## config.mk

```make
export PLATFORM = asap7
export DESIGN_NAME = vga_image_mux
export DESIGN_NICKNAME = d
export VERILOG_FILES = /design/src/rtl/vga_image_mux.sv
export SDC_FILE = /design/constraint.sdc
export NUM_CORES = 1
export LEC_CHECK = 0
export ABC_AREA = 0
export BUFFER_PORTS_ARGS = -buffer_cell BUFx2_ASAP7_75t_R
export CORE_MARGIN = 1
export CORE_UTILIZATION = 60
export CORNER = TC
export DETAILED_ROUTE_END_ITERATION = 10
export GPL_TIMING_DRIVEN = 0
export PLACE_DENSITY = 0.83
export SKIP_CTS_REPAIR_TIMING = 1
export SYNTH_ARGS = -nofsm -noshare
export SYNTH_HDL_FRONTEND = slang
export SYNTH_SLANG_ARGS = --single-unit
```

## constraint.sdc

```tcl
# times in ps, capacitances in fF
create_clock -name vga_clk -period 495 [get_ports vga_clk]
set_input_delay 49.5 -clock vga_clk [delete_from_list [all_inputs] [get_ports vga_clk]]
set_output_delay 49.5 -clock vga_clk [all_outputs]
set_load 2 [all_outputs]
```

## src/rtl/vga_image_mux.sv

```systemverilog
// VGA timing generator and image compositor: draws one of NUM_IMG ROM images inside a
// bordered window. The image choice is latched at frame end, so a frame never mixes images.
module vga_image_mux #(
    parameter int          H_ACTIVE   = 640,
    parameter int          H_FP       = 16,
    parameter int          H_SYNC     = 96,
    parameter int          H_BP       = 48,
    parameter int          V_ACTIVE   = 480,
    parameter int          V_FP       = 10,
    parameter int          V_SYNC     = 2,
    parameter int          V_BP       = 33,
    parameter int          IMG_W      = 300,
    parameter int          IMG_H      = 200,
    parameter int          IMG_X      = 170,
    parameter int          IMG_Y      = 140,
    parameter int          BORDER     = 8,
    parameter int          NUM_IMG    = 3,
    parameter int          SEL_W      = 2,
    parameter int          ADDR_W     = 18,
    parameter logic [11:0] BORDER_RGB = 12'h0F0,
    parameter logic [11:0] BG_RGB     = 12'hFFF
) (
    input  logic              vga_clk,
    input  logic              rst_n,
    input  logic [SEL_W-1:0]  sel,
    output logic              hsync,
    output logic              vsync,
    output logic              de,
    output logic [3:0]        red,
    output logic [3:0]        green,
    output logic [3:0]        blue,
    output logic [ADDR_W-1:0] rom_addr,
    output logic              rom_en,
    input  logic [11:0]       rom_data,
    output logic              frame_start
);

    function automatic int min_i(input int a, input int b);
        return (a < b) ? a : b;
    endfunction

    localparam int H_TOT  = H_ACTIVE + H_FP + H_SYNC + H_BP;
    localparam int V_TOT  = V_ACTIVE + V_FP + V_SYNC + V_BP;
    localparam int HW     = $clog2(H_TOT + 1);
    localparam int VW     = $clog2(V_TOT + 1);
    localparam int IMG_SZ = IMG_W * IMG_H;

    localparam logic [HW-1:0] H_LAST    = HW'(H_TOT - 1);
    localparam logic [VW-1:0] V_LAST    = VW'(V_TOT - 1);
    localparam logic [HW-1:0] H_ACT     = HW'(H_ACTIVE);
    localparam logic [VW-1:0] V_ACT     = VW'(V_ACTIVE);
    localparam logic [HW-1:0] H_SYNC_LO = HW'(H_ACTIVE + H_FP);
    localparam logic [HW-1:0] H_SYNC_HI = HW'(H_ACTIVE + H_FP + H_SYNC);
    localparam logic [VW-1:0] V_SYNC_LO = VW'(V_ACTIVE + V_FP);
    localparam logic [VW-1:0] V_SYNC_HI = VW'(V_ACTIVE + V_FP + V_SYNC);
    localparam logic [HW-1:0] H_WIN_LO  = HW'(min_i(IMG_X, H_TOT));
    localparam logic [HW-1:0] H_WIN_HI  = HW'(min_i(IMG_X + IMG_W, H_TOT));
    localparam logic [VW-1:0] V_WIN_LO  = VW'(min_i(IMG_Y, V_TOT));
    localparam logic [VW-1:0] V_WIN_HI  = VW'(min_i(IMG_Y + IMG_H, V_TOT));
    localparam logic [HW-1:0] H_BRD_LO  = HW'((IMG_X > BORDER) ? IMG_X - BORDER : 0);
    localparam logic [HW-1:0] H_BRD_HI  = HW'(min_i(IMG_X + IMG_W + BORDER, H_TOT));
    localparam logic [VW-1:0] V_BRD_LO  = VW'((IMG_Y > BORDER) ? IMG_Y - BORDER : 0);
    localparam logic [VW-1:0] V_BRD_HI  = VW'(min_i(IMG_Y + IMG_H + BORDER, V_TOT));

    logic [HW-1:0]     h_r;
    logic [VW-1:0]     v_r;
    logic [ADDR_W-1:0] offset_r;
    logic [SEL_W-1:0]  cur_sel_r;
    logic              active_s, win_s, border_s, hs_s, vs_s, valid_s, frame_end_s;
    logic [ADDR_W-1:0] base_s;
    logic [11:0]       col_s;
    logic              hs_r1, vs_r1, de_r1;
    logic [11:0]       col_r1;
    logic              img_r2;
    logic [11:0]       col_r2;
    logic [11:0]       pix_s;

    // Pixel and line counters.
    always_ff @(posedge vga_clk or negedge rst_n) begin
        if (!rst_n) begin
            h_r <= '0;
            v_r <= '0;
        end else if (h_r == H_LAST) begin
            h_r <= '0;
            if (v_r == V_LAST) begin
                v_r <= '0;
            end else begin
                v_r <= v_r + VW'(1);
            end
        end else begin
            h_r <= h_r + HW'(1);
        end
    end

    // Region decode for the current counter position.
    always_comb begin
        active_s    = (h_r < H_ACT) && (v_r < V_ACT);
        win_s       = active_s && (h_r >= H_WIN_LO) && (h_r < H_WIN_HI)
                                && (v_r >= V_WIN_LO) && (v_r < V_WIN_HI);
        border_s    = active_s && !win_s && (h_r >= H_BRD_LO) && (h_r < H_BRD_HI)
                                && (v_r >= V_BRD_LO) && (v_r < V_BRD_HI);
        hs_s        = !((h_r >= H_SYNC_LO) && (h_r < H_SYNC_HI));
        vs_s        = !((v_r >= V_SYNC_LO) && (v_r < V_SYNC_HI));
        frame_end_s = (h_r == H_LAST) && (v_r == V_LAST);
        // Widened compare so NUM_IMG == 2**SEL_W still works.
        valid_s     = ({1'b0, cur_sel_r} < (SEL_W + 1)'(NUM_IMG));
        base_s      = ADDR_W'(cur_sel_r) * ADDR_W'(IMG_SZ);
    end

    // Fixed colour for non-image pixels, resolved by priority.
    always_comb begin
        col_s = 12'h000;
        if (!active_s) begin
            col_s = 12'h000;
        end else if (win_s) begin
            col_s = BG_RGB;
        end else if (border_s) begin
            col_s = BORDER_RGB;
        end else begin
            col_s = BG_RGB;
        end
    end

    // Per-frame image select and window pixel offset; both restart at the frame boundary.
    always_ff @(posedge vga_clk or negedge rst_n) begin
        if (!rst_n) begin
            offset_r  <= '0;
            cur_sel_r <= '0;
        end else if (frame_end_s) begin
            offset_r  <= '0;
            cur_sel_r <= sel;
        end else if (win_s) begin
            offset_r  <= offset_r + ADDR_W'(1);
        end else begin
            offset_r  <= offset_r;
        end
    end

    // Stage 1: ROM request plus delayed timing and colour control.
    always_ff @(posedge vga_clk or negedge rst_n) begin
        if (!rst_n) begin
            rom_addr    <= '0;
            rom_en      <= 1'b0;
            frame_start <= 1'b0;
            hs_r1       <= 1'b1;
            vs_r1       <= 1'b1;
            de_r1       <= 1'b0;
            col_r1      <= 12'h000;
        end else begin
            rom_addr    <= base_s + offset_r;
            rom_en      <= win_s && valid_s;
            frame_start <= (h_r == HW'(0)) && (v_r == VW'(0));
            hs_r1       <= hs_s;
            vs_r1       <= vs_s;
            de_r1       <= active_s;
            col_r1      <= col_s;
        end
    end

    // Stage 2: sync and pixel-source select, aligned with ROM read data.
    always_ff @(posedge vga_clk or negedge rst_n) begin
        if (!rst_n) begin
            hsync  <= 1'b1;
            vsync  <= 1'b1;
            de     <= 1'b0;
            img_r2 <= 1'b0;
            col_r2 <= 12'h000;
        end else begin
            hsync  <= hs_r1;
            vsync  <= vs_r1;
            de     <= de_r1;
            img_r2 <= rom_en;
            col_r2 <= col_r1;
        end
    end

    // ROM data arrives in this cycle, so the final colour select is combinational.
    always_comb begin
        pix_s = 12'h000;
        if (img_r2) begin
            pix_s = rom_data;
        end else begin
            pix_s = col_r2;
        end
    end

    assign red   = pix_s[11:8];
    assign green = pix_s[7:4];
    assign blue  = pix_s[3:0];

endmodule

```

## asap7_excerpts/config.mk

```make
# Some lines of asap7/config.mk
# A value set with ?= is a default, which the design's own settings replace.
export DONT_USE_CELLS          = *x1p*_ASAP7* *xp*_ASAP7*
export DONT_USE_CELLS          += SDF* ICG*
export IO_PLACER_H             ?= M4
export IO_PLACER_V             ?= M5
export PLACE_DENSITY ?= 0.60
export MIN_ROUTING_LAYER       ?= M2
export MIN_CLK_ROUTING_LAYER   ?= M4
export MAX_ROUTING_LAYER       ?= M7
```

## asap7_excerpts/tech.lef

```lef
# Some lines of asap7/lef/asap7_tech_1x_201209.lef
LAYER M2
  TYPE ROUTING ;
  DIRECTION HORIZONTAL ;
  WIDTH 0.018 ;
  PITCH 0.045 0.036 ;
END M2
LAYER M3
  TYPE ROUTING ;
  DIRECTION VERTICAL ;
  PITCH 0.036 ;
  WIDTH 0.018 ;
END M3
LAYER M4
  TYPE ROUTING ;
  DIRECTION HORIZONTAL ;
  PITCH 0.048 ;
  WIDTH 0.024 ;
END M4
LAYER M5
  TYPE ROUTING ;
  DIRECTION VERTICAL ;
  PITCH 0.048 ;
  WIDTH 0.024 ;
END M5
LAYER M6
  TYPE ROUTING ;
  DIRECTION HORIZONTAL ;
  PITCH 0.064 ;
  WIDTH 0.032 ;
END M6
LAYER M7
  TYPE ROUTING ;
  DIRECTION VERTICAL ;
  PITCH 0.064 ;
  WIDTH 0.032 ;
  TYPE ROUTING ;
  DIRECTION VERTICAL ;
END M7
# Some lines of asap7/lef/asap7sc7p5t_28_R_1x_220121a.lef
SITE asap7sc7p5t
  CLASS CORE ;
  SIZE 0.054 BY 0.270 ;
END asap7sc7p5t
```

## asap7_excerpts/setRC.tcl

```tcl
# Some lines of asap7/setRC.tcl
# kohm/um and fF/um, for estimates until the routed wires are extracted.
set_layer_rc -layer M2 -resistance 4.62311E-02 -capacitance 1.84542E-01
set_layer_rc -layer M3 -resistance 3.63251E-02 -capacitance 1.53955E-01
set_layer_rc -layer M4 -resistance 2.03083E-02 -capacitance 1.89434E-01
set_layer_rc -layer M5 -resistance 1.93005E-02 -capacitance 1.71593E-01
set_layer_rc -layer M6 -resistance 1.18619E-02 -capacitance 1.76146E-01
set_layer_rc -layer M7 -resistance 1.25311E-02 -capacitance 1.47030E-01
set_wire_rc -signal -resistance 3.23151E-02 -capacitance 1.73323E-01
set_wire_rc -clock -resistance 5.13971E-02 -capacitance 1.44549E-01
```

## asap7_excerpts/cells.lib

```liberty
/* Excerpt of the cell library that the flow read, with its values unchanged. Cells: for some kinds
   of gate, the type with the most instances after synthesis (run 1). Some cells of the worst setup
   path after layout (run 1) are included. Some of that path's arcs have their delay table, with
   only the index points near the path's slews and loads. Of an arc's conditions, only those that
   set its delay on the path are kept. All files have the units and conditions of the first.
   Everything else is left out. */
/* asap7/lib/NLDM/asap7sc7p5t_INVBUF_RVT_TT_nldm_220122.lib.gz */
library (asap7sc7p5t_INVBUF_RVT_TT_nldm_211120) {
  delay_model : table_lookup;
  capacitive_load_unit (1,ff);
  leakage_power_unit : "1pW";
  time_unit : "1ps";
  voltage_unit : "1V";
  nom_temperature : 25;
  nom_voltage : 0.7;
  operating_conditions (PVT_0P7V_25C) {
    process : 1;
    temperature : 25;
    voltage : 0.7;
  }
  cell (BUFx2_ASAP7_75t_R) {
    area : 0.0729;
    leakage_power () {
      value : 136.426;
    }
    pin (Y) {
      direction : output;
      function : "A";
      max_capacitance : 92.16;
    }
    pin (A) {
      direction : input;
      capacitance : 0.534279;
      rise_capacitance : 0.534279;
      fall_capacitance : 0.53423;
    }
  }
  cell (INVx1_ASAP7_75t_R) {
    area : 0.04374;
    leakage_power () {
      value : 51.1588;
    }
    pin (Y) {
      direction : output;
      function : "!A";
      max_capacitance : 46.08;
    }
    pin (A) {
      direction : input;
      capacitance : 0.619928;
      rise_capacitance : 0.619928;
      fall_capacitance : 0.619647;
    }
  }
}
/* asap7/lib/NLDM/asap7sc7p5t_SEQ_RVT_TT_nldm_220123.lib */
library (asap7sc7p5t_SEQ_RVT_TT_nldm_220123) {
  lu_table_template (delay_template_7x7) {
    variable_1 : input_net_transition;
    variable_2 : total_output_net_capacitance;
  }
  cell (DFFASRHQNx1_ASAP7_75t_R) {
    area : 0.37908;
    leakage_power () {
      value : 288.555;
    }
    pin (QN) {
      direction : output;
      function : "IQN";
      max_capacitance : 46.08;
      timing () {
        related_pin : "CLK";
        timing_sense : non_unate;
        timing_type : rising_edge;
        cell_fall (delay_template_7x7) {
          index_1 ("10, 20, 40");
          index_2 ("2.88, 5.76, 11.52");
          values ( \
            "68.9454, 82.3745, 103.994", \
            "72.3062, 85.7377, 107.359", \
            "77.9739, 91.4094, 113.046" \
          );
        }
      }
    }
    pin (CLK) {
      direction : input;
      capacitance : 0.462899;
      rise_capacitance : 0.462899;
      fall_capacitance : 0.461096;
    }
    pin (D) {
      direction : input;
      capacitance : 0.561679;
      rise_capacitance : 0.561679;
      fall_capacitance : 0.558755;
    }
    pin (RESETN) {
      direction : input;
      capacitance : 0.73979;
      rise_capacitance : 0.73979;
      fall_capacitance : 0.737324;
    }
    pin (SETN) {
      direction : input;
      capacitance : 1.07945;
      rise_capacitance : 1.07724;
      fall_capacitance : 1.07945;
    }
    ff (IQN,IQNN) {
      clear : "!SETN";
      clocked_on : "CLK";
      next_state : "!D";
      preset : "!RESETN";
    }
  }
}
/* asap7/lib/NLDM/asap7sc7p5t_SIMPLE_RVT_TT_nldm_211120.lib.gz */
library (asap7sc7p5t_SIMPLE_RVT_TT_nldm_211120) {
  lu_table_template (delay_template_7x7_x1) {
    variable_1 : input_net_transition;
    variable_2 : total_output_net_capacitance;
  }
  cell (AND2x2_ASAP7_75t_R) {
    area : 0.08748;
    pin (Y) {
      direction : output;
      function : "(A * B)";
      max_capacitance : 92.16;
      timing () {
        related_pin : "B";
        timing_sense : positive_unate;
        timing_type : combinational;
        cell_rise (delay_template_7x7_x1) {
          index_1 ("10, 20");
          index_2 ("1.44, 2.88");
          values ( \
            "21.042, 24.6474", \
            "24.0901, 27.6689" \
          );
        }
      }
    }
    pin (A) {
      direction : input;
      capacitance : 0.483326;
      rise_capacitance : 0.483326;
      fall_capacitance : 0.470103;
    }
    pin (B) {
      direction : input;
      capacitance : 0.526322;
      rise_capacitance : 0.526025;
      fall_capacitance : 0.526322;
    }
  }
  cell (OR4x1_ASAP7_75t_R) {
    area : 0.10206;
    pin (Y) {
      direction : output;
      function : "(A) + (B) + (C) + (D)";
      max_capacitance : 46.08;
      timing () {
        related_pin : "D";
        timing_sense : positive_unate;
        timing_type : combinational;
        cell_fall (delay_template_7x7_x1) {
          index_1 ("20, 40, 80");
          index_2 ("1.44, 2.88");
          values ( \
            "43.6281, 50.2253", \
            "47.0284, 53.5922", \
            "52.0525, 58.8766" \
          );
        }
      }
    }
    pin (A) {
      direction : input;
      capacitance : 0.596175;
      rise_capacitance : 0.596175;
      fall_capacitance : 0.592498;
    }
    pin (B) {
      direction : input;
      capacitance : 0.551855;
      rise_capacitance : 0.541074;
      fall_capacitance : 0.551855;
    }
    pin (C) {
      direction : input;
      capacitance : 0.547777;
      rise_capacitance : 0.537029;
      fall_capacitance : 0.547777;
    }
    pin (D) {
      direction : input;
      capacitance : 0.567232;
      rise_capacitance : 0.554792;
      fall_capacitance : 0.567232;
    }
  }
  cell (OR5x1_ASAP7_75t_R) {
    area : 0.11664;
    pin (Y) {
      direction : output;
      function : "(A) + (B) + (C) + (D) + (E)";
      max_capacitance : 46.08;
      timing () {
        related_pin : "C";
        timing_sense : positive_unate;
        timing_type : combinational;
        cell_fall (delay_template_7x7_x1) {
          index_1 ("20, 40, 80");
          index_2 ("1.44, 2.88, 5.76");
          values ( \
            "50.6988, 57.9767, 69.8347", \
            "54.5835, 61.8386, 73.7033", \
            "61.1034, 68.5777, 80.5696" \
          );
        }
      }
      timing () {
        related_pin : "D";
        timing_sense : positive_unate;
        timing_type : combinational;
        cell_fall (delay_template_7x7_x1) {
          index_1 ("20, 40, 80, 160");
          index_2 ("1.44, 2.88, 5.76, 11.52");
          values ( \
            "52.3726, 59.6515, 71.5095, 92.0576", \
            "55.9351, 63.1926, 75.0521, 95.6129", \
            "61.5112, 68.937, 80.9289, 101.544", \
            "69.4907, 77.1637, 89.4684, 110.467" \
          );
        }
      }
      timing () {
        related_pin : "E";
        timing_sense : positive_unate;
        timing_type : combinational;
        cell_fall (delay_template_7x7_x1) {
          index_1 ("10, 20, 40, 80");
          index_2 ("1.44, 2.88, 5.76");
          values ( \
            "51.051, 58.3369, 70.1981", \
            "52.9409, 60.2208, 72.0801", \
            "56.1852, 63.4548, 75.3126", \
            "61.1164, 68.4875, 80.4544" \
          );
        }
      }
    }
    pin (A) {
      direction : input;
      capacitance : 0.516661;
      rise_capacitance : 0.516661;
      fall_capacitance : 0.515297;
    }
    pin (B) {
      direction : input;
      capacitance : 0.469667;
      rise_capacitance : 0.458156;
      fall_capacitance : 0.469667;
    }
    pin (C) {
      direction : input;
      capacitance : 0.468006;
      rise_capacitance : 0.456165;
      fall_capacitance : 0.468006;
    }
    pin (D) {
      direction : input;
      capacitance : 0.468636;
      rise_capacitance : 0.457041;
      fall_capacitance : 0.468636;
    }
    pin (E) {
      direction : input;
      capacitance : 0.505944;
      rise_capacitance : 0.493509;
      fall_capacitance : 0.505944;
    }
  }
  cell (XNOR2x1_ASAP7_75t_R) {
    area : 0.17496;
    pin (Y) {
      direction : output;
      function : "(A * B) + (!A * !B)";
      max_capacitance : 46.08;
      timing () {
        related_pin : "B";
        timing_sense : negative_unate;
        timing_type : combinational;
        when : "!A";
        cell_rise (delay_template_7x7_x1) {
          index_1 ("20, 40");
          index_2 ("0.72, 1.44");
          values ( \
            "13.9732, 17.0987", \
            "17.5456, 21.2578" \
          );
        }
      }
    }
    pin (A) {
      direction : input;
      capacitance : 1.51956;
      rise_capacitance : 1.48636;
      fall_capacitance : 1.51956;
    }
    pin (B) {
      direction : input;
      capacitance : 1.51635;
      rise_capacitance : 1.50544;
      fall_capacitance : 1.51635;
    }
  }
}
```

; Word-level counts from Yosys, hierarchy flattened
; Index checks and enable logic that the tools add are counted.
[totals]
reg_bits = 91
input_bits = 16
out_inout_bits = 35
elab_cells = 67
[op_classes]
n_addsub = 4
mul = 1
n_lt_le_gt_ge = 15
eq_ne = 2
muxes = 8
n_reduce_logical = 21
[ops]
columns = cell, count
row1 = < comparator 10 x 9 -> 1 bit (second input constant), 6
row2 = two-way mux 12 bit, 4
row3 = >= comparator 10 x 8 -> 1 bit (second input constant), 4
row4 = two-way mux 18 bit, 2
row5 = adder 10 x 1 -> 10 bit (second input constant), 2
row6 = equality test 10 bit (second input constant), 2
row7 = logical NOT 10 bit, 2
row8 = < comparator 10 bit (second input constant), 2
row9 = two-way mux 10 bit, 2
row10 = adder 18 x 1 -> 18 bit (second input constant), 1
row11 = adder 18 bit, 1
row12 = logical AND 1 bit, 15
row13 = multiplier 2 x 11 -> 13 bit (second input constant), 1
row14 = >= comparator 10 bit (second input constant), 1
row15 = >= comparator 10 x 9 -> 1 bit (second input constant), 1
row16 = logical NOT 1 bit, 3
row17 = < comparator 2 bit (second input constant), 1
row18 = nonzero test 2 bit, 1

; Logic depth before layout (Yosys ltp)
; Gate-level depths: netlist (run 1).
[depth]
depth_word = 15
mapped_depth = 8
depth_no_buf = 6

; Worst setup path after synthesis (run 1)
; Ideal clock, no wire load.
[synth_path]
kind = reg-to-reg
start = reg h_r[2]
end = reg v_r[9]
setup_time_ps = 18.8
t_arrival_ps = 340.3
required_time_ps = 476.2
slack_ps = 136.0
stages_incl_launch_ff = 7
path_buffers = 0
synth_period_minus_slack_ps = 359.0
path_cell_list = DFFASRHQNx1 OR5x1 OR5x1 OR5x1 OR4x1 XNOR2x1 AND2x2
[synth_via]
elab_chain_len = 1
[synth_lines]
columns = element, line
row1 = "start, declared", 65  ; logic [HW-1:0] h_r;
row2 = "start signal, assigned", 91  ; h_r <= h_r + HW'(1);
row3 = equality test 10 bit, 83  ; end else if (h_r == H_LAST) begin
row4 = "end signal, assigned", 88  ; v_r <= v_r + VW'(1);
row5 = "end, declared", 66  ; logic [VW-1:0] v_r;
; No other way between the ends.
; A chain may end at the register's enable or synchronous reset.

; Worst setup path after layout (run 1)
[layout_path]
start = reg h_r[3]
end = reg v_r[9]
; The elaborated chain is that of the path after synthesis.

; Cells and area after synthesis (run 1), for the excerpt's cell types
[synth_cell_usage]
columns = cell, count, area_um2
row1 = DFFASRHQNx1, 69, 26.157
row2 = INVx1, 57, 2.493
row3 = BUFx2, 36, 2.624
row4 = AND2x2, 15, 1.312
row5 = OR5x1, 13, 1.516
row6 = OR4x1, 8, 0.816
row7 = XNOR2x1, 1, 0.175
row8 = types not in the excerpt (31), 253, 28.825
row9 = total, 452, 63.919

; Cell delays on the worst setup path of the routed design (run 1)
; Extracted parasitics: loads include the wires, and delays are computed at the effective capacitance, not at the whole load.
[layout_launch]
kind = reg-to-reg
launch_clock_arrival_ps = 64.5
[layout_path_arcs]
columns = cell, arc, edge_in_out, input_wire_delay_ps, in_slew_ps, fanout, output_load_fF, arc_delay_ps, t_out_ps
row1 = DFFASRHQNx1, CLK -> QN, rise -> fall, 0.0, 35.2, 7, 4.87, 85.6, 150.1
row2 = OR5x1, D -> Y, fall -> fall, 0.5, 53.9, 5, 3.68, 68.2, 218.8
row3 = OR5x1, C -> Y, fall -> fall, 0.7, 39.0, 4, 3.47, 63.8, 283.2
row4 = OR5x1, E -> Y, fall -> fall, 0.4, 37.0, 4, 3.47, 65.3, 348.9
row5 = OR4x1, D -> Y, fall -> fall, 0.1, 36.8, 1, 1.77, 47.9, 396.9
row6 = XNOR2x1, B -> Y, fall -> rise, 0.2, 22.0, 1, 0.62, 13.9, 411.0
row7 = AND2x2, B -> Y, rise -> rise, 0.0, 18.9, 1, 0.66, 21.8, 432.9
[layout_path_end]
t_arrival_ps = 432.9
required_time_ps = 543.1
slack_ps = 110.2

==> results of run 1 <==
-- power by group --
group          internal (mW)  total [mW]  switching (mW)
registers             0.0960      0.0960               0
clock network         0.0472       0.105          0.0578
logic                0.00347      0.0114         0.00783
-- cell families after synthesis --
kind of cell | count (synthesis) | synth area share
buffers and inverters | 95 | 0.08371
other | 1 | 0.0006843
XOR/XNOR | 38 | 0.09557
AND/OR/NAND/NOR | 136 | 0.1998
flip-flops | 69 | 0.4092
adder cells (fa/ha/maj) | 2 | 0.004106
AO/OA/AOI/OAI | 111 | 0.2069
-- per-stage QoR --
stage	cell area, sq um	instances
global placement	72.70	644
detailed placement	72.70	644
finish	75.20	666
floorplan	66.89	520
CTS	74.20	659
global route	75.20	666
-- metal layers --
metal / share of wire / GRT usage / routed length, um
M2: 0.36 / 0.2223 / 416
M3: 0.50 / 0.1883 / 577
M4: 0.11 / 0.02275 / 132
M5: 0.018 / 0.02542 / 21
M6: 0 / 0 / 0
M7: 0 / 0 / 0
-- synth_stat cells, drive strengths merged --
master,count
AND4,9
AO32,1
AOI22,1
NAND3,2
INV,57
AND5,1
OR4,8
OA22,1
BUF,38
OAI22,1
AND2,15
AO211,1
MAJ,2
TIEHI,1
NOR3,1
NOR2,10
AOI211,4
DFFASRHQN,69
XOR2,17
OA211,10
OR5,13
AOI21,3
OR3,29
AO222,1
AO31,4
AO221,6
AO22,2
AO21,26
AND3,28
XNOR2,21
OAI21,17
OR2,10
NAND2,10
OA21,30
OA31,3
-- worst reg2reg max path: stages (launching register included) --
cell and delay [ps]:
DFFASRHQNx1_ASAP7_75t_R 86, OR5x1_ASAP7_75t_R 69, OR5x1_ASAP7_75t_R 64, OR5x1_ASAP7_75t_R 66, OR4x1_ASAP7_75t_R 48, XNOR2x1_ASAP7_75t_R 14
AND2x2_ASAP7_75t_R 22
-- layout make-up --
cell class,count,area share
Multi-Input combinational cell,287,0.4304
Clock buffer,13,0.01784
Buffer,38,0.03800
Inverter,57,0.03315
Tap cell,74,0.02869
Clock inverter,2,0.002133
Tie cell,69,0.04013
Timing Repair Buffer,57,0.06185
Sequential cell,69,0.3478
-- flip-flops by register name, summed over array words and instances (netlist names) --
signal and cells:
rom_addr 18, col_r2 2, vsync 1, offset_r 18, vs_r1 1, frame_start 1, v_r 10, img_r2 1
col_r1 2, h_r 10, hsync 1, hs_r1 1, rom_en 1, cur_sel_r 2
-- worst paths after layout --
check	startpoint	end	slack, ps
min in group vga_clk	sel[0]	cur_sel_r[0]$_DFFE_PN0P_	19
max in group asynchronous	rst_n	rom_addr[2]$_DFF_PN0_	396
max reg2reg	h_r[3]$_DFF_PN0_	v_r[9]$_DFFE_PN0P_	110
min	rst_n	hs_r1$_DFF_PN1_	7
min reg2reg	col_r1[7]$_DFF_PN0_	col_r2[7]$_DFF_PN0_	42
max	h_r[3]$_DFF_PN0_	v_r[9]$_DFFE_PN0P_	110
==> results by stage, run 1 <==
Layout:
- In the layout the commonest cells are BUFx2_ASAP7_75t_R, DFFASRHQNx1_ASAP7_75t_R, TIEHIx1_ASAP7_75t_R.
- The growth of design area from synthesis to finish is 17.65%.
- The count of nets after finishing is 604.
- The commonest non-fill, non-tap cell in the layout is BUFx2_ASAP7_75t_R.
- The multi-input gate area in the final layout is 32.37 sq um.
- The final-layout fill cell count is 534.
- Summing all flip-flop and latch instances after layout gives 26.16 sq um.
- The share of layout cells above drive strength 1 is 0.3784.
- The repair_antennas step left the layout with diodes totalling 0.
- Once layout is complete, the utilization of the core stands at 0.7337.

CTS:
- The clock drives 69 sinks.
- TritonCTS built the clock tree.
- Counting along the longest clock path gives a buffer depth of 2.
- The clock insertion delay at the later pin of the skew report is 65 ps.
- Clock tree synthesis selected as its root buffer the cell BUFx2_ASAP7_75t_R.
- The clock-pin slew on the worst setup and hold paths is 35 ps.
- The number of buffers added by the clock tree synthesis step is 9.
- The H-tree depth reported by CTS is 3.

STA:
- The share of the clock period used by the worst path is 0.7774.
- Measured against its own limit, the worst slew margin works out to 0.7064.
- The post-route worst setup slack is 110.2 ps.
- The pin slew with the least headroom to its limit is 93.95 ps.
- The total setup violations reported at the end of the flow is 0.
- Setup repair after global routing left no endpoint under its margin.
- For the final database, setup skew stands at 6.224 ps.
- Across all hold checks on the routed design, the worst slack comes to 7.159 ps.
- The final-report hold violation count is 0.
- The setup TNS after final layout is 0 ps.
- The final-report max-slew violation count came to 0.
- Static timing analysis puts the maximum clock frequency at 2599 MHz.
- The final critical delay including setup and external delays is 384.8 ps.

Floorplan:
- The number of standard-cell rows in the floorplan is 37.
- The effective utilization at floorplan is 0.6236.
- The floorplan step defined a core boundary enclosing 102.5 sq um.
- The number of top-level pins is 51.
- The height of the chip is 12.32 um.
- The die covers 151.8 sq um.
- The chip width is 12.32 um.

Worst setup path:
- The critical path contains buffers and inverters numbering 0 combined.
- The worst setup path is of the flip-flop to flip-flop kind.
- The signal on the critical path passes through OR5x1 -> OR5x1 -> OR5x1 -> OR4x1 -> XNOR2x1 -> AND2x2.
- The type of element launching the critical path is a flip-flop.
- In this run the number of cells on the critical path is 6.
- STA puts the critical path data arrival time at 433 ps.
- The depth of the most critical reg-to-reg path is 6.
- The type of element capturing the critical path is a flip-flop.
- The largest stage delay on the critical path is 86 ps.
- At the worst endpoint, the required time is 543 ps.
- In this run the worst path has a maximum fanout of 7.
- The largest delay contributor family on the critical path is simple AND/OR/NAND/NOR gates.
- Among all stages on the critical path, the largest delay is contributed by DFFASRHQNx1_ASAP7_75t_R.
- Among the stages of the critical path, the cell type that occurs most often is OR5x1_ASAP7_75t_R.

Yosys:
- Synthesis produced 452 cells.
- The number of flip-flops and latches in the synthesized netlist is 69.
- Of the synthesized area, sequential elements account for 0.4092.
- DFFASRHQNx1_ASAP7_75t_R takes more of the synthesized area than any other cell.
- After synthesis, the cell types taking the most area are DFFASRHQNx1_ASAP7_75t_R, XNOR2x2_ASAP7_75t_R, OA21x2_ASAP7_75t_R, XOR2x2_ASAP7_75t_R, BUFx2_ASAP7_75t_R.
- After synthesis the cells add up to 63.92 sq um.
- The number of warnings printed during yosys synthesis is 1.
- The average size of a mapped cell is 0.1414 sq um.
- The synthesized netlist contains 38 unique library cells.
- Of the post-synthesis cell area, the dominant cell type holds 0.4092.

Routing:
- For this run, the detailed router's first-pass iteration total came to 4.
- The total wire length is 1148 um.
- Using the TritonRoute via totals, the vias-per-cell ratio works out to 6.830.
- The count of nets left with antenna violations after detail routing is 0.
- In the routed design, unresolved DRC markers number 0.
- The vias after detailed routing is 4,549.
- The detailed router finished its first iteration with 159 violations.
- The wire length per cell after detailed routing is 1.724 um.

Hold path:
- The worst hold path belongs to the class primary input to asynchronous set/reset pin.

GRT:
- The final global-route overflow total is 0.
- The first global-routing pass estimated 1865 um of wire.
- The overall fraction of global-route tracks in use is 0.09335.
- Entering global routing, the biggest net connects 70 pins.
- The number of global-route vias before repair came to 4,051.

Place:
- The detailed placer's ending HPWL is 847.3 um.
- Port buffering added 50 buffers.
- The global placement routability congestion is 0.5602.
- The pre-CTS setup slack is 120.2 ps.

Power and ir drop:
- For this design the static power due to leakage is 66.19 nW.
- Dividing total power by cell area gives a power density of 2823 mW/mm^2.
- The worst-case IR drop observed on VDD is 0.001047 V.
- The overall power after layout is 0.2123 mW.

Flow run:
- The tool flagged a number of max-cap violations equal to 0.

Outcome:
- The run finished with clean final reports.
Note: power is estimated with default switching activity, not from simulation.
==> run 2, diff against run 1 <==
clock period = 355 ps   (was 495 ps; I/O delays follow)
==> run 2 against run 1 <==
Effect of this change:
- the run now ends with negative setup slack unresolved
- die area unchanged
- count of clock-buffer cells in the layout down 2
- hold slack better by 8.1 ps
- non-clock buffer count up 30
- sequential cell count unchanged
- register-to-register slack worse by 110 ps
- cell area up 3.3%
- clock power up 28%
- sequential power up 40%
- cell count up 4.7%
==> results by stage, run 2 (synthesized netlist as in run 1, its figures left out) <==
Outcome:
- Status: finished with violations (was finished, final reports clean).
- The final reports fail on negative setup slack.

STA:
- The post-route worst setup slack is -3.963 ps (was 110.2 ps).
- The final-report hold violation count is 0 (unchanged).
- The worst clock skew is 6.584 ps (was 6.224 ps).
- RSZ-0062 raised after global routing: true (was false).
- The total setup violations reported at the end of the flow is 1 (was 0).
- The top achievable clock speed came to 2786 MHz (was 2599 MHz).
- The share of the clock period used by the worst path was 1.011 (was 0.7774).
- The setup TNS after final layout is -3.963 ps (was 0 ps).
- The pin slew with the least headroom to its limit was 95.09 ps (was 93.95 ps).
- The worst relative slew slack is 0.7028 (was 0.7064).
- The tightest hold margin was 15.21 ps (was 7.159 ps).
- The final critical delay including setup and external delays was 359.0 ps (was 384.8 ps).
- The final-report max-slew violation count is 0 (unchanged).

Worst setup path:
- The largest fanout of any net on the critical path is 5 (was 7).
- The depth of the most critical reg-to-reg path is 7 (was 6).
- The endpoint of the most critical register-to-register path was v_r[9]$_DFFE_PN0P_ (unchanged).
- Cells traversed along the worst timing path: BUFx3 -> OR5x1 -> OR5x1 -> OR5x1 -> OR4x1 -> XNOR2x1 -> AND2x2 (was OR5x1 -> OR5x1 -> OR5x1 -> OR4x1 -> XNOR2x1 -> AND2x2).
- The slowest library cell on the worst path is DFFASRHQNx1_ASAP7_75t_R (unchanged).
- The launching point of the worst reg2reg path was h_r[1]$_DFF_PN0_ (was h_r[3]$_DFF_PN0_).
- The kind of critical path is flip-flop to flip-flop (unchanged).
- The data required time of the worst path came to 407 ps (was 543 ps).
- The largest stage delay on the critical path is 62 ps (was 86 ps).
- The cell with the most instances on the worst path is OR5x1_ASAP7_75t_R (unchanged).
- The reg2reg setup slack is -4 ps (was 110 ps).
- The endpoint arrival time on the critical path was 411 ps (was 433 ps).
- The type of element launching the critical path is a flip-flop (unchanged).
- The type of element capturing the critical path was a flip-flop (unchanged).

Power and ir drop:
- The switching power is 0.09856 mW (was 0.06562 mW).
- The switching power as a share of total power is 0.3472 (was 0.3091).
- The share of power burned in registers is 0.471 (was 0.452).
- The power density of the placed cells was 3653 mW/mm^2 (was 2823 mW/mm^2).
- The overall power after layout is 0.2839 mW (was 0.2123 mW).
- The internal portion of total power is 0.1853 mW (was 0.1466 mW).
- The clock share of power is 0.472 (was 0.494).
- The static leakage is 72.05 nW (was 66.19 nW).
- The combinational fraction of design power was 0.057 (was 0.053).
- The worst vdd rail ir drop was 0.001860 V (was 0.001047 V).

CTS:
- The clock-pin slew on the worst setup and hold paths came to 37 ps (was 35 ps).
- The H-tree depth reported by CTS was 3 (unchanged).
- The clock insertion delay at the later pin of the skew report is 68 ps (was 65 ps).
- The cell chosen for the clock root is BUFx2_ASAP7_75t_R (unchanged).
- The buffer levels on the longest clock path is 2 (unchanged).
- The number of buffers added by the clock tree synthesis step came to 9 (unchanged).
- The CTS tree was built (unchanged).
- The number of sinks driven by the clock tree is 69 (unchanged).

Layout:
- Largest registers: offset_r: 18 flops, rom_addr: 18 flops (unchanged).
- The final-layout fill cell count was 534 (unchanged).
- The count of nets after finishing came to 634 (was 604).
- The diode insertion count for antenna repair is 0 (unchanged).
- The growth of design area from synthesis to finish came to 21.58% (was 17.65%).
- The utilization after layout is 0.7582 (was 0.7337).
- Highest-count cells in the layout ignoring fill and taps: BUFx2_ASAP7_75t_R, DFFASRHQNx1_ASAP7_75t_R, TIEHIx1_ASAP7_75t_R (unchanged).
- The commonest non-fill, non-tap cell in the layout is BUFx2_ASAP7_75t_R (unchanged).
- The share of layout cells above drive strength 1 is 0.4109 (was 0.3784).

GRT:
- The number of global-route vias before repair is 4,239 (was 4,051).
- The M4 track demand over resource in global routing is 0.02883 (was 0.02275).
- The M3 layer usage reported by global route is 0.1985 (was 0.1883).
- The global-route wire length before repair is 1929 um (was 1865 um).
- The overall fraction of global-route tracks in use came to 0.09690 (was 0.09335).
- The final global-route overflow total is 0 (unchanged).
- The routing usage on M2 is 0.2210 (was 0.2223).
- The pin count of the biggest net entering global routing is 70 (unchanged).
- The global-route layer with the greatest usage is M2 (unchanged).

Hold path:
- The type of the tightest min-delay check is primary input to asynchronous set/reset pin (unchanged).

Routing:
- The total wire length was 1219 um (was 1148 um).
- The wire length per cell after detailed routing is 1.749 um (was 1.724 um).
- The vias after detailed routing is 4,756 (was 4,549).
- The average via count per standard cell is 6.824 (was 6.830).
- The detailed-route DRC error count is 0 (unchanged).
- The detailed-router iteration count before antenna repair is 4 (unchanged).
- The number of DRC markers in iteration 0 came to 114 (was 159).
- The count of nets left with antenna violations after detail routing came to 0 (unchanged).

Floorplan:
- The height of the chip is 12.32 um (unchanged).
- The number of top-level pins was 51 (unchanged).
- The core area is 102.5 sq um (unchanged).
- The effective utilization at floorplan is 0.6236 (unchanged).
- The die area is 151.8 sq um (unchanged).
- The chip width was 12.32 um (unchanged).
- The number of standard-cell rows in the floorplan is 37 (unchanged).

Flow run:
- The reported max-cap violation count is 0 (unchanged).

Place:
- The detailed placer's ending HPWL is 848.5 um (was 847.3 um).
- The pre-CTS setup slack is -16.08 ps (was 120.2 ps).
- The global placement routability congestion is 0.5577 (was 0.5602).
- The number of buffer cells added on primary ports was 50 (unchanged).
[run 2: layout make-up]
cell class / count / area (sq um) / share of cell area
Timing Repair Buffer: 87 / 7.305 / 0.09400
Buffer: 38 / 2.858 / 0.03677
Tie cell: 69 / 3.018 / 0.03884
Tap cell: 74 / 2.158 / 0.02777
Clock buffer: 11 / 0.9331 / 0.01201
Inverter: 57 / 2.493 / 0.03208
Clock inverter: 5 / 0.4082 / 0.005253
Multi-Input combinational cell: 287 / 32.38 / 0.4167
Sequential cell: 69 / 26.16 / 0.3366
[run 2: routing by layer]
| metal | up-vias | share of wire | routed length [um] |
|---|---|---|---|
| M1 | 1818 | - | - |
| M2 | 2575 | 0.34 | 415 |
| M3 | 334 | 0.51 | 626 |
| M4 | 29 | 0.12 | 152 |
| M5 | 0 | 0.021 | 25 |
| M6 | 0 | 0 | 0 |
| M7 | - | 0 | 0 |
[run 2: metrics by stage]
step                area, sq um  std cells
floorplan                 66.89        520
global placement          72.70        644
detailed placement        72.70        644
CTS                       74.04        660
global route              77.71        697
finish                    77.71        697
[run 2: worst max-delay path: cells and delay by family (launching register included)]
family	cells	cell delay, ps
xor gates and xnor gates	1	14
and+or+nand+nor	5	241
DFF	1	62
buffers and inverters	1	25
[run 2: worst max path at each step]
stage	startpoint	end	depth (start not counted)	slack [ps]
finish	h_r[1]$_DFF_PN0_	v_r[9]$_DFFE_PN0P_	7	-4
CTS	h_r[2]$_DFF_PN0_	v_r[9]$_DFFE_PN0P_	6	-23
global route	h_r[1]$_DFF_PN0_	v_r[9]$_DFFE_PN0P_	7	-8
floorplan	h_r[4]$_DFF_PN0_	v_r[9]$_DFFE_PN0P_	7	0.8
global placement	h_r[4]$_DFF_PN0_	v_r[9]$_DFFE_PN0P_	7	-12
detailed placement	h_r[2]$_DFF_PN0_	v_r[9]$_DFFE_PN0P_	6	-16
[run 2: power groups by stage]
stage / Sequential [mW] / Combinational, mW / Clock (mW)
finish: 0.134 / 0.0162 / 0.134
CTS: 0.134 / 0.0124 / 0.134
global route: 0.134 / 0.0174 / 0.142
floorplan: 0.139 / 0.00509 / 0
detailed placement: 0.139 / 0.0124 / 0
global placement: 0.139 / 0.0122 / 0
==> run 3, diff against run 2 <==
CELL_PAD_IN_SITES_DETAIL_PLACEMENT = 0   (was default)
CELL_PAD_IN_SITES_GLOBAL_PLACEMENT = 2   (was default)
CORE_UTILIZATION = 40   (was 60)
PLACE_DENSITY = default   (was 0.83)
PLACE_DENSITY_LB_ADDON = 0.1   (was default)
==> run 3 against run 2 <==
Effect of this change:
- the flow now finishes without violations
- cell area is 0.68% higher
- sequential cell count unchanged
- largest cell class unchanged
- clock power up 22%
- non-clock buffer count is 4 lower
- critical path type unchanged
==> results by stage, run 3 (synthesized netlist as in run 1, its figures left out) <==
STA:
- The share of the clock period used by the worst path was 0.9911 (was 1.011).
- The final-report max-slew violation count came to 0 (unchanged).
- The total setup violations reported at the end of the flow is 0 (was 1).
- The final critical delay including setup and external delays is 351.9 ps (was 359.0 ps).
- The tightest hold margin is 8.832 ps (was 15.21 ps).
- The pin slew with the least headroom to its limit was 96.86 ps (was 95.09 ps).
- The setup TNS after final layout was 0 ps (was -3.963 ps).
- The worst relative slew slack is 0.6973 (was 0.7028).
- The final-report hold violation count was 0 (unchanged).
- The worst clock skew is 4.364 ps (was 6.584 ps).
- The top achievable clock speed was 2842 MHz (was 2786 MHz).
- RSZ-0062 raised after global routing: true (unchanged).

GRT:
- The global-route wire length before repair is 2023 um (was 1929 um).
- The number of global-route vias before repair was 4,066 (was 4,239).
- The final global-route overflow total is 0 (unchanged).
- The overall fraction of global-route tracks in use is 0.07381 (was 0.09690).
- The pin count of the biggest net entering global routing was 70 (unchanged).

Floorplan:
- The chip width is 14.64 um (was 12.32 um).
- The number of standard-cell rows in the floorplan came to 46 (was 37).
- The core area is 156.3 sq um (was 102.5 sq um).
- The effective utilization at floorplan is 0.4090 (was 0.6236).
- The number of top-level pins is 51 (unchanged).
- The height of the chip is 14.64 um (was 12.32 um).
- The die area was 214.4 sq um (was 151.8 sq um).

Power and ir drop:
- The internal portion of total power was 0.2147 mW (was 0.1853 mW).
- The combinational fraction of design power is 0.051 (was 0.057).
- The worst vdd rail ir drop is 0.001965 V (was 0.001860 V).
- The power density of the placed cells is 4014 mW/mm^2 (was 3653 mW/mm^2).
- The static leakage was 71.83 nW (was 72.05 nW).
- The share of power burned in registers is 0.428 (was 0.471).
- The switching power as a share of total power was 0.3162 (was 0.3472).
- The overall power after layout is 0.3140 mW (was 0.2839 mW).
- The clock share of power came to 0.521 (was 0.472).
- The switching power is 0.09929 mW (was 0.09856 mW).

Layout:
- The growth of design area from synthesis to finish came to 22.40% (was 21.58%).
- The utilization after layout came to 0.5007 (was 0.7582).
- Highest-count cells in the layout ignoring fill and taps: BUFx2_ASAP7_75t_R, DFFASRHQNx1_ASAP7_75t_R, TIEHIx1_ASAP7_75t_R (unchanged).
- The share of layout cells above drive strength 1 came to 0.4071 (was 0.4109).
- The count of nets after finishing is 630 (was 634).
- The diode insertion count for antenna repair came to 0 (unchanged).
- The commonest non-fill, non-tap cell in the layout is BUFx2_ASAP7_75t_R (unchanged).
- Largest registers: offset_r: 18 flops, rom_addr: 18 flops (unchanged).

CTS:
- The number of sinks driven by the clock tree is 69 (unchanged).
- The CTS tree is built (unchanged).
- The clock-pin slew on the worst setup and hold paths came to 24 ps (was 37 ps).
- The cell chosen for the clock root is BUFx4_ASAP7_75t_R (was BUFx2_ASAP7_75t_R).
- The clock insertion delay at the later pin of the skew report is 64 ps (was 68 ps).
- The H-tree depth reported by CTS is 3 (unchanged).
- The buffer levels on the longest clock path is 2 (unchanged).
- The number of buffers added by the clock tree synthesis step is 9 (unchanged).

Worst setup path:
- The total buffers and inverters traversed by the critical path is 1 (unchanged).
- The largest delay contributor family on the critical path is simple AND/OR/NAND/NOR gates (unchanged).
- The launching point of the worst reg2reg path was h_r[1]$_DFF_PN0_ (unchanged).
- The endpoint arrival time on the critical path is 399 ps (was 411 ps).
- The data required time of the worst path came to 402 ps (was 407 ps).
- The type of element capturing the critical path was a flip-flop (unchanged).
- The cell with the most instances on the worst path is OR5x1_ASAP7_75t_R (unchanged).
- The slowest library cell on the worst path is OR5x1_ASAP7_75t_R (was DFFASRHQNx1_ASAP7_75t_R).
- The start point of the critical path is h_r[1]$_DFF_PN0_ (unchanged).
- The reg2reg setup slack is 3 ps (was -4 ps).
- Cells traversed along the worst timing path: BUFx3 -> OR5x1 -> OR5x1 -> OR5x1 -> OR4x1 -> XNOR2x1 -> AND2x2 (unchanged).
- The type of element launching the critical path is a flip-flop (unchanged).
- The kind of critical path is flip-flop to flip-flop (unchanged).
- The largest stage delay on the critical path came to 62 ps (about the same).
- The depth of the most critical reg-to-reg path is 7 (unchanged).
- The endpoint of the most critical register-to-register path is v_r[9]$_DFFE_PN0P_ (unchanged).
- The largest fanout of any net on the critical path is 6 (was 5).

Routing:
- The detailed-route DRC error count is 0 (unchanged).
- The count of nets left with antenna violations after detail routing is 0 (unchanged).
- The number of DRC markers in iteration 0 came to 111 (was 114).
- The average via count per standard cell is 6.475 (was 6.824).
- The wire length per cell after detailed routing is 1.810 um (was 1.749 um).
- The total wire length is 1287 um (was 1219 um).
- The detailed-router iteration count before antenna repair is 4 (unchanged).
- The vias after detailed routing is 4,604 (was 4,756).

Place:
- The detailed placer's ending HPWL is 923.2 um (was 848.5 um).
- The global placement routability congestion came to 0.5214 (was 0.5577).
- The number of buffer cells added on primary ports is 50 (unchanged).

Hold path:
- The path with the worst hold slack has its endpoint at cur_sel_r[1]$_DFFE_PN0P_.
- The beginning of the worst hold path is sel[1].
- The type of the tightest min-delay check is primary input to flip-flop (was primary input to asynchronous set/reset pin).
- The worst hold path passes through 3 cells.

Flow run:
- The reported max-cap violation count is 0 (unchanged).

Outcome:
- Status: finished, final reports clean (was finished with violations).
-- run 3: power groups by stage --
stage	Clock [mW]	Sequential [mW]	Combinational (mW)
2_1_floorplan	0	0.139	0.00509
6_report	0.164	0.134	0.0160
4_1_cts	0.167	0.134	0.0125
3_5_place_dp	0	0.139	0.0125
5_1_grt	0.175	0.134	0.0173
3_3_place_gp	0	0.139	0.0124
-- run 3: layout make-up --
class / count / area (sq um)
Buffer: 38 / 2.858
Multi-Input combinational cell: 287 / 32.38
Tie cell: 69 / 3.018
Clock inverter: 4 / 0.3645
Timing Repair Buffer: 83 / 6.911
Fill cell: 878 / 78.03
Sequential cell: 69 / 26.16
Tap cell: 92 / 2.683
Clock buffer: 12 / 1.371
Inverter: 57 / 2.493
-- run 3: worst max-delay path by stage --
stage,slack [ps],depth (start not counted),to
floorplan,0.8,7,v_r[9]$_DFFE_PN0P_
global route,-4,7,v_r[9]$_DFFE_PN0P_
detailed placement,-19,6,v_r[9]$_DFFE_PN0P_
finish,3,7,v_r[9]$_DFFE_PN0P_
CTS,-26,6,v_r[9]$_DFFE_PN0P_
global placement,-17,6,v_r[9]$_DFFE_PN0P_
-- run 3: worst reg2reg max path: stages, from the launching register on --
cell                     delay (ps)
DFFASRHQNx1_ASAP7_75t_R          58
BUFx3_ASAP7_75t_R                26
OR5x1_ASAP7_75t_R                62
OR5x1_ASAP7_75t_R                57
OR5x1_ASAP7_75t_R                52
OR4x1_ASAP7_75t_R                44
XNOR2x1_ASAP7_75t_R              14
AND2x2_ASAP7_75t_R               22
-- run 3: per-layer routing --
| layer | routed length (um) | GRT usage | up-vias |
|---|---|---|---|
| M1 | - | - | 1810 |
| M2 | 572 | 0.1796 | 2598 |
| M3 | 597 | 0.1403 | 171 |
| M4 | 91 | 0.01936 | 25 |
| M5 | 25 | 0.02289 | 0 |
| M6 | 0 | 0 | 0 |
| M7 | 0 | 0 | - |
-- run 3: stage by stage --
stage | worst slack, ps | area, sq um | instances
2_1_floorplan | 0.8338 | 66.89 | 520
3_3_place_gp | -17.11 | 73.22 | 662
3_5_place_dp | -18.72 | 73.22 | 662
4_1_cts | -25.57 | 74.96 | 678
5_1_grt | -3.605 | 78.24 | 711
6_report | 3.149 | 78.24 | 711
